`src/rtl/tt_pkg.sv`:
```
// tt_pkg: FSM state encoding and golden truth tables for 2-input gates
package tt_pkg;
   typedef enum logic [1:0] {IDLE = 2'd0, APPLY = 2'd1, CHECK = 2'd2, DONE = 2'd3} state_t;
   localparam logic [3:0] TT_NAND2 = 4'b0111;
   localparam logic [3:0] TT_AND2  = 4'b1000;
   localparam logic [3:0] TT_OR2   = 4'b1110;
   localparam logic [3:0] TT_XOR2  = 4'b0110;
endpackage

```
`src/rtl/tt_compare.sv`:
```
// tt_compare: flags a gate output that differs from the golden bit, X/Z included
module tt_compare #(
   parameter int N_IN = 2
) (
   input  logic [N_IN-1:0]      i_m,
   input  logic [2**N_IN-1:0]   i_truth,
   input  logic                 i_dut_s,
   output logic                 o_mismatch
);
   assign o_mismatch = i_dut_s !== i_truth[i_m];
endmodule

```
`src/rtl/truth_table_sequencer.sv`:
```
// truth_table_sequencer: sweeps every minterm into a gate and scores it against a golden truth table
module truth_table_sequencer
   import tt_pkg::*;
#(
   parameter int                N_IN  = 2,
   parameter logic [2**N_IN-1:0] TRUTH = TT_NAND2
) (
   input  logic                 clk,
   input  logic                 rst,
   input  logic                 start,
   input  logic                 dut_s,
   output logic [N_IN-1:0]      x,
   output logic                 busy,
   output logic                 done,
   output logic                 pass,
   output logic [N_IN:0]        err_count,
   output logic [2**N_IN-1:0]   fail_mask
);
   localparam int M = 2**N_IN;
   state_t            r_state;
   logic [N_IN-1:0]   r_m;
   logic [N_IN-1:0]   r_x;
   logic              r_busy;
   logic              r_done;
   logic              r_pass;
   logic [N_IN:0]     r_err;
   logic [M-1:0]      r_mask;
   logic              w_mismatch;
   logic              w_last;
   assign w_last = r_m == N_IN'(M-1);
   tt_compare #(.N_IN(N_IN)) u_cmp (
      .i_m        (r_m),
      .i_truth    (TRUTH),
      .i_dut_s    (dut_s),
      .o_mismatch (w_mismatch)
   );
   always_ff @(posedge clk) begin
      if (rst) begin
         r_state <= IDLE;
         r_m     <= '0;
         r_x     <= '0;
         r_busy  <= 1'b0;
         r_done  <= 1'b0;
         r_pass  <= 1'b0;
         r_err   <= '0;
         r_mask  <= '0;
      end else begin
         case (r_state)
            IDLE: if (start) begin
               r_state <= APPLY;
               r_m     <= '0;
               r_x     <= '0;
               r_busy  <= 1'b1;
               r_pass  <= 1'b0;
               r_err   <= '0;
               r_mask  <= '0;
            end
            APPLY: r_state <= CHECK;
            CHECK: begin
               if (w_mismatch) begin
                  r_err         <= r_err + 1'b1;
                  r_mask[r_m]   <= 1'b1;
               end
               if (w_last) begin
                  r_state <= DONE;
                  r_x     <= '0;
                  r_busy  <= 1'b0;
                  r_done  <= 1'b1;
                  r_pass  <= (r_err == '0) && !w_mismatch;
               end else begin
                  r_state <= APPLY;
                  r_m     <= r_m + 1'b1;
                  r_x     <= r_m + 1'b1;
               end
            end
            DONE: begin
               r_state <= IDLE;
               r_done  <= 1'b0;
            end
            default: r_state <= IDLE;
         endcase
      end
   end
   assign x         = r_x;
   assign busy      = r_busy;
   assign done      = r_done;
   assign pass      = r_pass;
   assign err_count = r_err;
   assign fail_mask = r_mask;
endmodule

```
`config.mk`:
```
export PLATFORM = asap7
export DESIGN_NAME = truth_table_sequencer
export DESIGN_NICKNAME = d
export VERILOG_FILES = /design/src/rtl/tt_pkg.sv /design/src/rtl/tt_compare.sv /design/src/rtl/truth_table_sequencer.sv
export SDC_FILE = /design/constraint.sdc
export NUM_CORES = 1
export LEC_CHECK = 0
export BUFFER_PORTS_ARGS = -buffer_cell BUFx2_ASAP7_75t_R
export CAP_MARGIN = 20
export CORE_MARGIN = 1
export CORE_UTILIZATION = 54
export CORNER = TC
export DETAILED_ROUTE_END_ITERATION = 12
export MAX_ROUTING_LAYER = M5
export PLACE_DENSITY = 0.78
export REMOVE_ABC_BUFFERS = 1
export SYNTH_ARGS = -nofsm -noshare
export SYNTH_HDL_FRONTEND = slang
export SYNTH_SLANG_ARGS = --single-unit
```
`constraint.sdc`:
```
# times in ps, capacitances in fF
create_clock -name clk -period 255 [get_ports clk]
set_input_delay 12.75 -clock clk [delete_from_list [all_inputs] [get_ports clk]]
set_output_delay 12.75 -clock clk [all_outputs]
set_load 1 [all_outputs]
```
**After elaboration in Yosys (flattened, before gate mapping)**

Index checks and enable logic that the tools add are counted.

- Magnitude comparators: 2
- Bitwise gates (word level): 1
- Mux-type cells: 26
- Eq/ne operators: 9
- Reductions and logical operators: 12
- Add/sub/neg operators: 2

Operator list:

| cell | number |
|---|---|
| 2-to-1 mux 2 bit | 5 |
| AND reduction 3 bit | 3 |
| 2-to-1 mux 4 bit | 2 |
| inequality test 2 bit (second input constant) | 4 |
| case mux 2 bit (2 select lines) | 2 |
| case mux 2 bit (4 select lines) | 1 |
| case mux 4 bit (2 select lines) | 1 |
| 2-to-1 mux 1 bit | 7 |
| == test 2 bit (second input constant) | 3 |
| 2-to-1 mux 3 bit | 2 |
| case mux 1 bit (2 select lines) | 3 |
| case mux 3 bit (2 select lines) | 1 |
| OR 4 bit | 1 |
| AND reduction 2 bit | 2 |
| nonzero test 2 bit | 2 |
| adder 3 x 1 -> 3 bit (second input constant) | 1 |
| logical NOT 3 bit | 1 |
| < comparator 2 x 3 -> 1 bit (second input constant) | 1 |
| adder 2 x 1 -> 2 bit (second input constant) | 1 |
| binary-select mux 1 bit (select 2 bit) | 1 |
| demux 1 bit (select 2 bit) | 1 |
| == test 2 x 1 -> 1 bit (second input constant) | 1 |
| >= comparator 2 x 1 -> 1 bit (second input constant) | 1 |
| logical AND 1 bit | 2 |
| other kinds (3) | 3 |

- Word-level logic and storage cells: 60
- Bits in registers: 16

**Longest topological paths before layout**

Gate-level depths: netlist (run 1).

- Word-level depth: 7
- Gate-level depth with buffers: 5
- Gate-level depth less buffers: 4

**Modules after synthesis**

From an unflattened synthesis (run 1), not the netlist that was laid out.

- Cells, all modules: 100
- Area total of the unflattened synthesis: 12.101 µm²

Modules (own cells, without submodules):

| module | times used | sequential area each (µm²) | area each (µm²) | cells each |
|---|---|---|---|---|
| truth_table_sequencer | 1 | 4.666 | 11.314 | 91 |
| tt_compare | 1 | 0.000 | 0.787 | 9 |

**Least setup slack after synthesis (run 1)**

Ideal clock, no wire load.

- Kind: register -> register
- Start point: register r_m[0]
- End point: register r_pass (netlist: pass)
- Stages on the path, launching flop included: 6
- Period minus slack after synthesis: 214.9 ps
- Path buffers: 1
- Data required time: 234.9 ps
- Data arrival time: 194.8 ps
- Path slack: 40.1 ps
- Setup time: 20.1 ps
- Cell sequence: DFFHQNx1 > BUFx6f > OR3x2 > NAND2x2 > AND5x1 > OA211x2

- Longest elaborated chain between the ends: 7
- Elaborated cells on any way between the ends: 10
- Those cells by class: eq/ne (3); mux (4); reduce/logical (3)

RTL lines:

| what | RTL line | source |
|---|---|---|
| from (decl) | truth_table_sequencer.sv:21 | `logic [N_IN-1:0] r_m;` |
| from (signal assigned) | truth_table_sequencer.sv:72 | `r_m <= r_m + 1'b1;` |
| binary-select mux 1 bit (select 2 bit) | tt_compare.sv:10 | `assign o_mismatch = i_dut_s !== i_truth[i_m];` |
| 2-to-1 mux 1 bit (not written as such) | tt_compare.sv:10 |  |
| case inequality test 1 bit | tt_compare.sv:10 |  |
| logical NOT 1 bit | truth_table_sequencer.sv:69 | `r_pass <= (r_err == '0) && !w_mismatch;` |
| logical AND 1 bit | truth_table_sequencer.sv:69 |  |
| 2-to-1 mux 1 bit | truth_table_sequencer.sv:64 | `if (w_last) begin` |
| case mux 1 bit (2 select lines) | truth_table_sequencer.sv:48 | `case (r_state)` |
| to (signal assigned) | truth_table_sequencer.sv:69 |  |
| to (decl) | truth_table_sequencer.sv:25 | `logic r_pass;` |

Several ways; a longest one is shown, not always the timed one. The select of a mux whose other input is x is not followed.
A chain may end at the register's enable or synchronous reset.

**Worst setup path after layout (run 1)**

- Start point: register r_state[1]
- End point: register r_err[2] (netlist: err_count[2])

- Longest elaborated chain between the ends: 3
- Elaborated cells on any way between the ends: 7
- Those cells by class: eq/ne (3); mux (1); reduce/logical (3)

RTL lines:

| what | RTL line | source |
|---|---|---|
| from (decl) | truth_table_sequencer.sv:20 | `state_t r_state;` |
| from (signal assigned) | truth_table_sequencer.sv:39 | `r_state <= IDLE;` |
| from (signal assigned) | truth_table_sequencer.sv:50 | `r_state <= APPLY;` |
| from (signal assigned) | truth_table_sequencer.sv:58 | `APPLY: r_state <= CHECK;` |
| == test 2 bit / logical NOT 2 bit (equally long branches) | truth_table_sequencer.sv:48 |  |
| inequality test 2 bit (no source line) / nonzero test 2 bit (equally long branches) | n/a |  |
| AND reduction 3 bit (no source line) | n/a |  |
| to (signal assigned) | truth_table_sequencer.sv:61 | `r_err <= r_err + 1'b1;` |
| to (decl) | truth_table_sequencer.sv:26 | `logic [N_IN:0] r_err;` |

Several ways; a longest one is shown, not always the timed one.

==> reports/qor.yml, run 1 <==
run_status:
  status: "finished, final reports clean"
timing:
  max_freq_ghz: 4.543
  fin_crit_sh_pct: 86.32
  slew-limit-headroom_pct: 78.27
  worst_pin_slew_ps: 69.55
  grt_setup_unrepaired: "false"
  hold_viol_final: 0
  maxSlewViolCount: 0
  clock-skew-final_ps: 2.795
  tns_ps: 0
  holdWs_ps: 2.055
  layout_min_cycle_time_ps: 220.1
  finalSetupViolations: 0
synth:
  synthTopCellsByArea: "DFFHQNx1, INVx1, AND2x2"
  ys_types: 30
  synth.avg_cell_area_sq_um: 0.1286
  syn_inst: 93
  ys_seq_area_share_pct: 39.02
  yosysTopAreaCell: "DFFHQNx1"
  syn-cell-area_sq_um: 11.96
  synth_top_cell_area_share_pct: 39.02
  yosys_warnings: 1
  ys_ff_latch: 16
cells_and_area:
  fill_cells: 125
  area_growth_pct: 17.56
  layoutNonFillerInstCount: 144
  nNetsFinal: 116
  design_area_sq_um: 14.06
  final_common_cell: "BUFx2"
  mostFrequentLayoutCells: "BUFx2, DFFHQNx1, INVx1, AND2x2, NOR2x1"
  drive_gt1_share_pct: 40.91
  antennaDiodeCount: 0
  final_core_util_pct: 65.94
routing:
  vias: 851
  drt_first_pass_iters: 2
  ant_nets: 0
  remaining_drc_errors: 0
  dr_wl_m3_microns: 100
  wl_per_cell_microns: 1.438
  routed_wl_microns: 207
  first_iter_violations: 8
  viasPerCell: 5.910
  m4_length_microns: 13
  wl_m2_microns: 83
pwr:
  pwr-share-comb_pct: 15.7
  irDropWorstVdd_mv: 2.791
  intPower_mw: 0.09871
  cellPowerDensity_nw_per_um2: 9612
  pwr-share-seq_pct: 58.7
  p_clk_share_pct: 25.6
  power.share.switching_pct: 26.93
  leakagePower_nw: 12.16
  power_switching_mw: 0.03638
clocking:
  cts_max_level: 1
  clock_sinks: 16
  cts_tree: "done"
  cts_resized: 0
  tritoncts.num_buffers: 3
  clock_latency_ps: 43
  cts-root-buf: "BUFx2"
  ctsLongestPathBuffers: 2
  clkTransAtPathRegs_ps: 27
floorplanning:
  rows: 17
  start_util_pct: 56.09
  num_io_pins: 16
  dieHeight_microns: 6.705
  dieArea_sq_um: 44.96
  core_area_sq_um: 21.32
  die_w_microns: 6.705
placement:
  port_buffers: 15
  dpl_cell_area_sq_um: 13.76
  dp.cells: 140
  gp_congestion: 0.5506
  hpwl_microns: 164.2
job:
  cap_violations: 0
worst_setup_path:
  path_depth: 4
  crit_path_end_kind: "flop"
  worstPathRequired_ps: 285
  critical_path.slowest_cell: "DFFHQNx1"
  r2r_end: "err_count[2]$_SDFFE_PP0P_"
  cpPeakStageDelay_ps: 81
  reg2reg_from: "r_state[1]$_SDFFE_PP0P_"
  startpoint_type: "flop"
  reg2reg_slack_ps: 35
  critPathArrivalTime_ps: 250
  crit_type: "flop to flop"
  critPathLaunch: "r_state[1]$_SDFFE_PP0P_"
  worstRegToRegCells: 4
  cp_num_buf_inv: 1
  path_delay_family: "simple AND/OR/NAND/NOR gates"
  cp_max_fo: 8
  cp-endpoint: "err_count[2]$_SDFFE_PP0P_"
  cp_cell_sequence: "INVx2 -> NAND2x1 -> OR5x2 -> AOI21x1"
global_route:
  grt_max_degree: 10
  grt_pass1_vias: 857
  grt_usage_pct: 8.295
  overflow: 0
  grt_pass1_wl_microns: 352
worst_hold_path:
  hold_class: "input pin to flop"
worst register-to-register path, delay by kind of cell, from the launching register on:
kind            cells  stage delay (ps)
buf+inv             1               27
simple gates        2               86
compound gates      1               13
flops               1               81
registers in the layout, summed over array words and instances (netlist names):
| name | count |
|---|---|
| done | 1 |
| x | 2 |
| pass | 1 |
| fail_mask | 4 |
| err_count | 3 |
| busy | 1 |
| r_m | 2 |
| r_state | 2 |
per-stage QoR:
| step | power (mW) | worst slack [ps] |
|---|---|---|
| after floorplan | 0.09697 | 20.36 |
| after global placement | 0.1032 | 39.86 |
| after detailed placement | 0.1033 | 36.50 |
| after CTS | 0.1353 | 36.33 |
| final | 0.1351 | 34.88 |
| after global routing | 0.1381 | 28.95 |
power groups by stage:
stage | clock, mW | sequential (mW) | combinational [mW]
final | 0.0346 | 0.0793 | 0.0212
after detailed placement | 0 | 0.0824 | 0.0209
after global placement | 0 | 0.0824 | 0.0208
after global routing | 0.0364 | 0.0795 | 0.0223
after CTS | 0.0348 | 0.0793 | 0.0212
after floorplan | 0 | 0.0829 | 0.0141
logic make-up after synthesis:
group	count (synthesis)	synth area share, %
buffers and inverters	21	10.49
flip-flops	16	39.02
AND/OR/NAND/NOR	29	23.05
XOR/XNOR	1	1.341
AO/OA/AOI/OAI	26	26.10
final cells by class:
class	count	area (sq um)	area share [%]
Clock buffer	3	0.2187	1.556
Inverter	16	0.7144	5.083
Multi-Input combinational cell	56	6.036	42.95
Sequential cell	16	4.666	33.20
Tap cell	34	0.9914	7.054
Timing Repair Buffer	19	1.429	10.17
Yosys cell counts, drive strengths merged:
cell,instances
AND2,7
AND3,1
AND4,1
AND5,1
AO21,5
AO221,3
AOI21,5
AOI211,1
AOI221,1
BUF,5
DFFHQN,16
INV,16
NAND2,6
NOR2,6
OA21,3
OA211,4
OAI21,3
OAI22,1
OR2,1
OR3,3
OR4,2
OR5,1
XNOR2,1
how the worst min path moves through the flow:
| stage | startpoint | to | slack [ps] | cells after the start |
|---|---|---|---|---|
| 4_1_cts | dut_s | fail_mask[2]$_SDFFE_PP0P_ | 2 | 3 |
| 3_5_place_dp | rst | err_count[2]$_SDFFE_PP0P_ | 44 | 2 |
| 3_3_place_gp | rst | err_count[2]$_SDFFE_PP0P_ | 43 | 2 |
| 5_1_grt | dut_s | fail_mask[2]$_SDFFE_PP0P_ | 2 | 3 |
| 2_1_floorplan | rst | busy$_SDFFE_PP0P_ | 7 | 1 |
| 6_report | dut_s | fail_mask[2]$_SDFFE_PP0P_ | 2 | 3 |
routing by layer:
layer  part of all wire (%)  global-route usage, %
M3                       48                  13.06
M4                      6.3                  1.652
M2                       40                  13.64
M6                        0                      -
M5                      4.3                  2.587
M7                        0                      -
timing repair:
item / CTS / global route
hold endpoints to repair: 6 / 0
setup buffers: 0 / 0
hold buffers: 1 / 0
Note: power is estimated with default switching activity, not from simulation.
==> inputs of run 2 (changes only) <==
==> constraint.sdc (replaced) <==
# times in ps, capacitances in fF
create_clock -name clk -period 255 [get_ports clk]
set_input_delay 0 -clock clk [delete_from_list [all_inputs] [get_ports clk]]
set_output_delay 0 -clock clk [all_outputs]
set_load 1 [all_outputs]
==> run 2 against run 1 <==
Via count up 3.5%; global-route usage up 0.38 points; flip-flop and latch count unchanged; largest power group unchanged; highest routed layer unchanged.
==> reports/qor.yml, run 2 (synthesis gave the netlist of run 1 again) <==
cells_and_area:
  layoutNonFillerInstCount: 148
  final_common_cell: "BUFx2"
  antennaDiodeCount: 0
  nNetsFinal: 120
  largest_reg_flops: 4
  multiInputGateArea_sq_um: 6.036
  fill_cells: 123
  mostFrequentLayoutCells: "BUFx2, DFFHQNx1, INVx1, AND2x2, NOR2x1"
  regArea_sq_um: 4.666
  area_growth_pct: 20.00
  drive_gt1_share_pct: 42.98
floorplanning:
  num_io_pins: 16
  start_util_pct: 56.09
  die_w_microns: 6.705
  rows: 17
  dieHeight_microns: 6.705
  dieArea_sq_um: 44.96
  core_area_sq_um: 21.32
placement:
  pre_cts_ws_ps: 36.50
  hpwl_microns: 164.2
  gp_congestion: 0.5506
  dp.cells: 140
  port_buffers: 15
worst_setup_path:
  crit_path_end_kind: "flop"
  cp_max_fo: 8
  crit_type: "flop to flop"
  critical_path.slowest_cell: "DFFHQNx1"
  path_depth: 4
  path_delay_family: "simple AND/OR/NAND/NOR gates"
  critPathArrivalTime_ps: 251
  cpPeakStageDelay_ps: 81
  cp_num_buf_inv: 1
  worstRegToRegCells: 4
  startpoint_type: "flop"
  worstPathRequired_ps: 286
  cp_cell_sequence: "INVx2 -> NAND2x1 -> OR5x2 -> AOI21x1"
clocking:
  clock_latency_ps: 43
  cts_tree: "done"
  tritoncts.num_buffers: 3
  cts_max_level: 1
  cts_setup_buffers: 0
  clock_sinks: 16
  ctsLongestPathBuffers: 2
  clkTransAtPathRegs_ps: 28
  cts-root-buf: "BUFx2"
timing:
  max_freq_ghz: 4.547
  clock-skew-final_ps: 3.247
  tns_ps: 0
  grt_setup_unrepaired: "false"
  slew-limit-headroom_pct: 78.33
  hold_viol_final: 0
  holdWs_ps: 4.410
  fin_crit_sh_pct: 86.25
  layout_min_cycle_time_ps: 219.9
  maxSlewViolCount: 0
  worst_pin_slew_ps: 69.34
  setup_ws_ps: 35.06
  finalSetupViolations: 0
routing:
  routed_wl_microns: 217
  vias: 881
  remaining_drc_errors: 0
  wl_per_cell_microns: 1.466
  first_iter_violations: 7
  viasPerCell: 5.953
  drt_first_pass_iters: 4
  ant_nets: 0
pwr:
  irDropWorstVdd_mv: 2.826
  cellPowerDensity_nw_per_um2: 9499
  leakagePower_nw: 12.43
job:
  cap_violations: 0
global_route:
  grt_pass1_vias: 867
  grt_usage_pct: 8.670
  grt_max_degree: 9
  overflow: 0
  grt_pass1_wl_microns: 366
worst_hold_path:
  hold_class: "input pin to flop"
  worstHoldPathCells: 4
run_status:
  status: "finished, final reports clean"
[run 2: cell count changes in the layout (fill, tap and decap cells not counted)]
cell / previous run / this run
BUFx2: 19 / 23
[run 2: stage by stage]
step | cell area (sq um) | power (mW) | utilization [%]
finish | 14.35 | 0.1363 | 67.31
detailed placement | 13.76 | 0.1033 | 64.57
CTS | 14.35 | 0.1364 | 67.31
global placement | 13.76 | 0.1032 | 64.57
floorplan | 11.42 | 0.09697 | -
global route | 14.35 | 0.1393 | 67.31
[run 2: layout make-up]
type                            count  area share (%)
Multi-Input combinational cell     56           42.07
Timing Repair Buffer               23           11.99
Clock buffer                        3           1.524
Tap cell                           34           6.911
Inverter                           16           4.980
Sequential cell                    16           32.52
[run 2: what timing repair did]
item,in CTS,in global routing
setup endpoints to repair,0,0
resized for setup,0,0
hold buffers,5,0
hold endpoints to repair,8,0
[run 2: power by group]
| part | internal [mW] | leakage (nW) | total, mW | switching (mW) |
|---|---|---|---|---|
| clock | 0.0123 | 0.205 | 0.0347 | 0.0224 |
| combinational | 0.0104 | 8.69 | 0.0223 | 0.0119 |
| sequential | 0.0768 | 3.54 | 0.0793 | 0.00247 |
| total | 0.0995 | 12.4 | 0.136 | 0.0368 |
[run 2: tightest hold or removal path: stages]
cell and delay (ps):
BUFx2 13, BUFx2 21, OR4x1 20, AOI21x1 9
[run 2: routing by layer]
metal  global-route usage, %  vias to the layer above  wire length (microns)
M7                         -                        -                      0
M6                         -                        0                      0
M5                     2.687                        0                     10
M4                     1.652                       12                     13
M3                     13.73                       46                    106
M2                     14.25                      467                     88
M1                         -                      356                      -
[run 2: worst paths after layout]
kind | slack [ps] | end | startpoint
max | 35 | err_count[2]$_SDFFE_PP0P_ | r_state[1]$_SDFFE_PP0P_
min | 4 | fail_mask[2]$_SDFFE_PP0P_ | dut_s
max reg2reg | 35 | err_count[2]$_SDFFE_PP0P_ | r_state[1]$_SDFFE_PP0P_
min reg2reg | 54 | fail_mask[2]$_SDFFE_PP0P_ | fail_mask[2]$_SDFFE_PP0P_
==> inputs of run 3 (changes only) <==
GPL_TIMING_DRIVEN = 0   (was default)
==> run 3 against run 2 <==
Flip-flop and latch count unchanged; clock power grew 24%; maximum frequency shrank 11%; via count shrank 7.9%; setup slack worse by 26 ps; critical endpoint is now pass$_SDFFE_PP0P_; largest cell class unchanged; largest power group unchanged.
==> reports/qor.yml, run 3 (synthesis gave the netlist of run 1 again) <==
floorplanning:
  rows: 17
  num_io_pins: 16
  core_area_sq_um: 21.32
  dieHeight_microns: 6.705
  start_util_pct: 56.09
  die_w_microns: 6.705
  dieArea_sq_um: 44.96
cells_and_area:
  multiInputGateArea_sq_um: 6.036
  largest_reg_flops: 4
  regArea_sq_um: 4.666
  mostFrequentLayoutCells: "BUFx2, DFFHQNx1, INVx1, AND2x2, NOR2x1"
  drive_gt1_share_pct: 41.96
  nNetsFinal: 117
  final_common_cell: "BUFx2"
  area_growth_pct: 18.78
  fill_cells: 119
  layoutNonFillerInstCount: 146
  final_core_util_pct: 66.62
  antennaDiodeCount: 0
pwr:
  cellPowerDensity_nw_per_um2: 10120
  leakagePower_nw: 12.04
  irDropWorstVdd_mv: 3.777
worst_setup_path:
  startpoint_type: "flop"
  cpPeakStageDelay_ps: 91
  crit_type: "flop to flop"
  worstPathRequired_ps: 287
  critical_path.slowest_cell: "DFFHQNx1"
  crit_path_end_kind: "flop"
  cp_num_buf_inv: 0
  cp_max_fo: 10
  path_delay_family: "simple AND/OR/NAND/NOR gates"
  critPathArrivalTime_ps: 278
  cp_cell_sequence: "OR3x2 -> NAND2x2 -> AND5x1 -> OA211x2"
timing:
  clock-skew-final_ps: 3.732
  layout_min_cycle_time_ps: 246.1
  worst_pin_slew_ps: 92.86
  maxSlewViolCount: 0
  finalSetupViolations: 0
  max_freq_ghz: 4.063
  grt_setup_unrepaired: "false"
  tns_ps: 0
  hold_viol_final: 0
  fin_crit_sh_pct: 96.52
  slew-limit-headroom_pct: 70.98
global_route:
  overflow: 0
  grt_usage_pct: 7.368
  grt_max_degree: 13
  grt_pass1_wl_microns: 324
  grt_pass1_vias: 777
routing:
  first_iter_violations: 11
  remaining_drc_errors: 0
  wl_per_cell_microns: 1.329
  routed_wl_microns: 194
  wl_m2_microns: 81
  ant_nets: 0
  viasPerCell: 5.555
  dr_wl_m3_microns: 88
  drt_first_pass_iters: 3
  vias: 811
  m4_length_microns: 16
clocking:
  ctsLongestPathBuffers: 2
  cts-root-buf: "BUFx2"
  clock_sinks: 16
  tritoncts.num_buffers: 3
  cts_resized: 0
  cts_max_level: 1
  clock_latency_ps: 44
  clkTransAtPathRegs_ps: 30
  cts_setup_buffers: 0
  cts_tree: "done"
placement:
  gp_congestion: 0.5227
  port_buffers: 15
  hpwl_microns: 142.5
  dp.cells: 137
job:
  cap_violations: 0
run_status:
  status: "finished, final reports clean"
worst_hold_path:
  hold_class: "input pin to flop"
run 3: cell count changes in the layout (fill, tap and decap cells not counted), sizes merged:
cell  delta
BUF      -2
run 3: area by class of cell:
cell class	instances	area share (%)
clock buffers	4	2.361
repair buffers	20	10.27
flip-flops and latches	16	32.85
inverters	16	5.031
multi-input cells	56	42.51
well taps	34	6.982
run 3: routing by layer:
| layer | part of all wire [%] | vias to the layer above | GRT usage [%] |
|---|---|---|---|
| M1 | - | 351 | - |
| M2 | 42 | 417 | 12.59 |
| M3 | 45 | 32 | 11.00 |
| M4 | 8.2 | 11 | 2.138 |
| M5 | 3.6 | 0 | 1.891 |
| M6 | 0 | 0 | - |
| M7 | 0 | - | - |
run 3: report_power, final:
part           switching, mW  leakage (nW)  internal [mW]
logic                 0.0106          8.16        0.00977
registers            0.00334          3.54         0.0768
clock network         0.0239         0.341         0.0193
run 3: tightest hold or removal path, cell delays in order:
cell     delay (ps)
BUFx2            13
BUFx2            21
OR4x1            20
AOI21x1           9
run 3: timing repair:
action | in CTS | in global routing
endpoints found under the hold margin | 8 | 0
setup endpoints to repair | 0 | 0
hold buffers | 5 | 0
run 3: worst paths after layout:
kind	startpoint	to	slack, ps	cells past startpoint
worst max register to register	r_m[1]$_SDFFE_PP0P_	pass$_SDFFE_PP0P_	9	4
worst min-delay path	dut_s	fail_mask[2]$_SDFFE_PP0P_	1	4
worst min register to register	fail_mask[2]$_SDFFE_PP0P_	fail_mask[2]$_SDFFE_PP0P_	54	1
worst max-delay path	r_m[1]$_SDFFE_PP0P_	pass$_SDFFE_PP0P_	9	4
run 3: through the flow:
step	power (mW)	hold slack (ps)	area [sq um]	setup slack, ps
finish	0.1437	1.449	14.20	8.864
global route	0.1471	1.829	14.20	3.919
CTS	0.1442	0.9576	14.20	9.679
detailed placement	0.1024	31.68	13.50	10.90
global placement	0.1023	30.52	13.50	11.52
floorplan	0.09697	-5.291	11.42	20.36
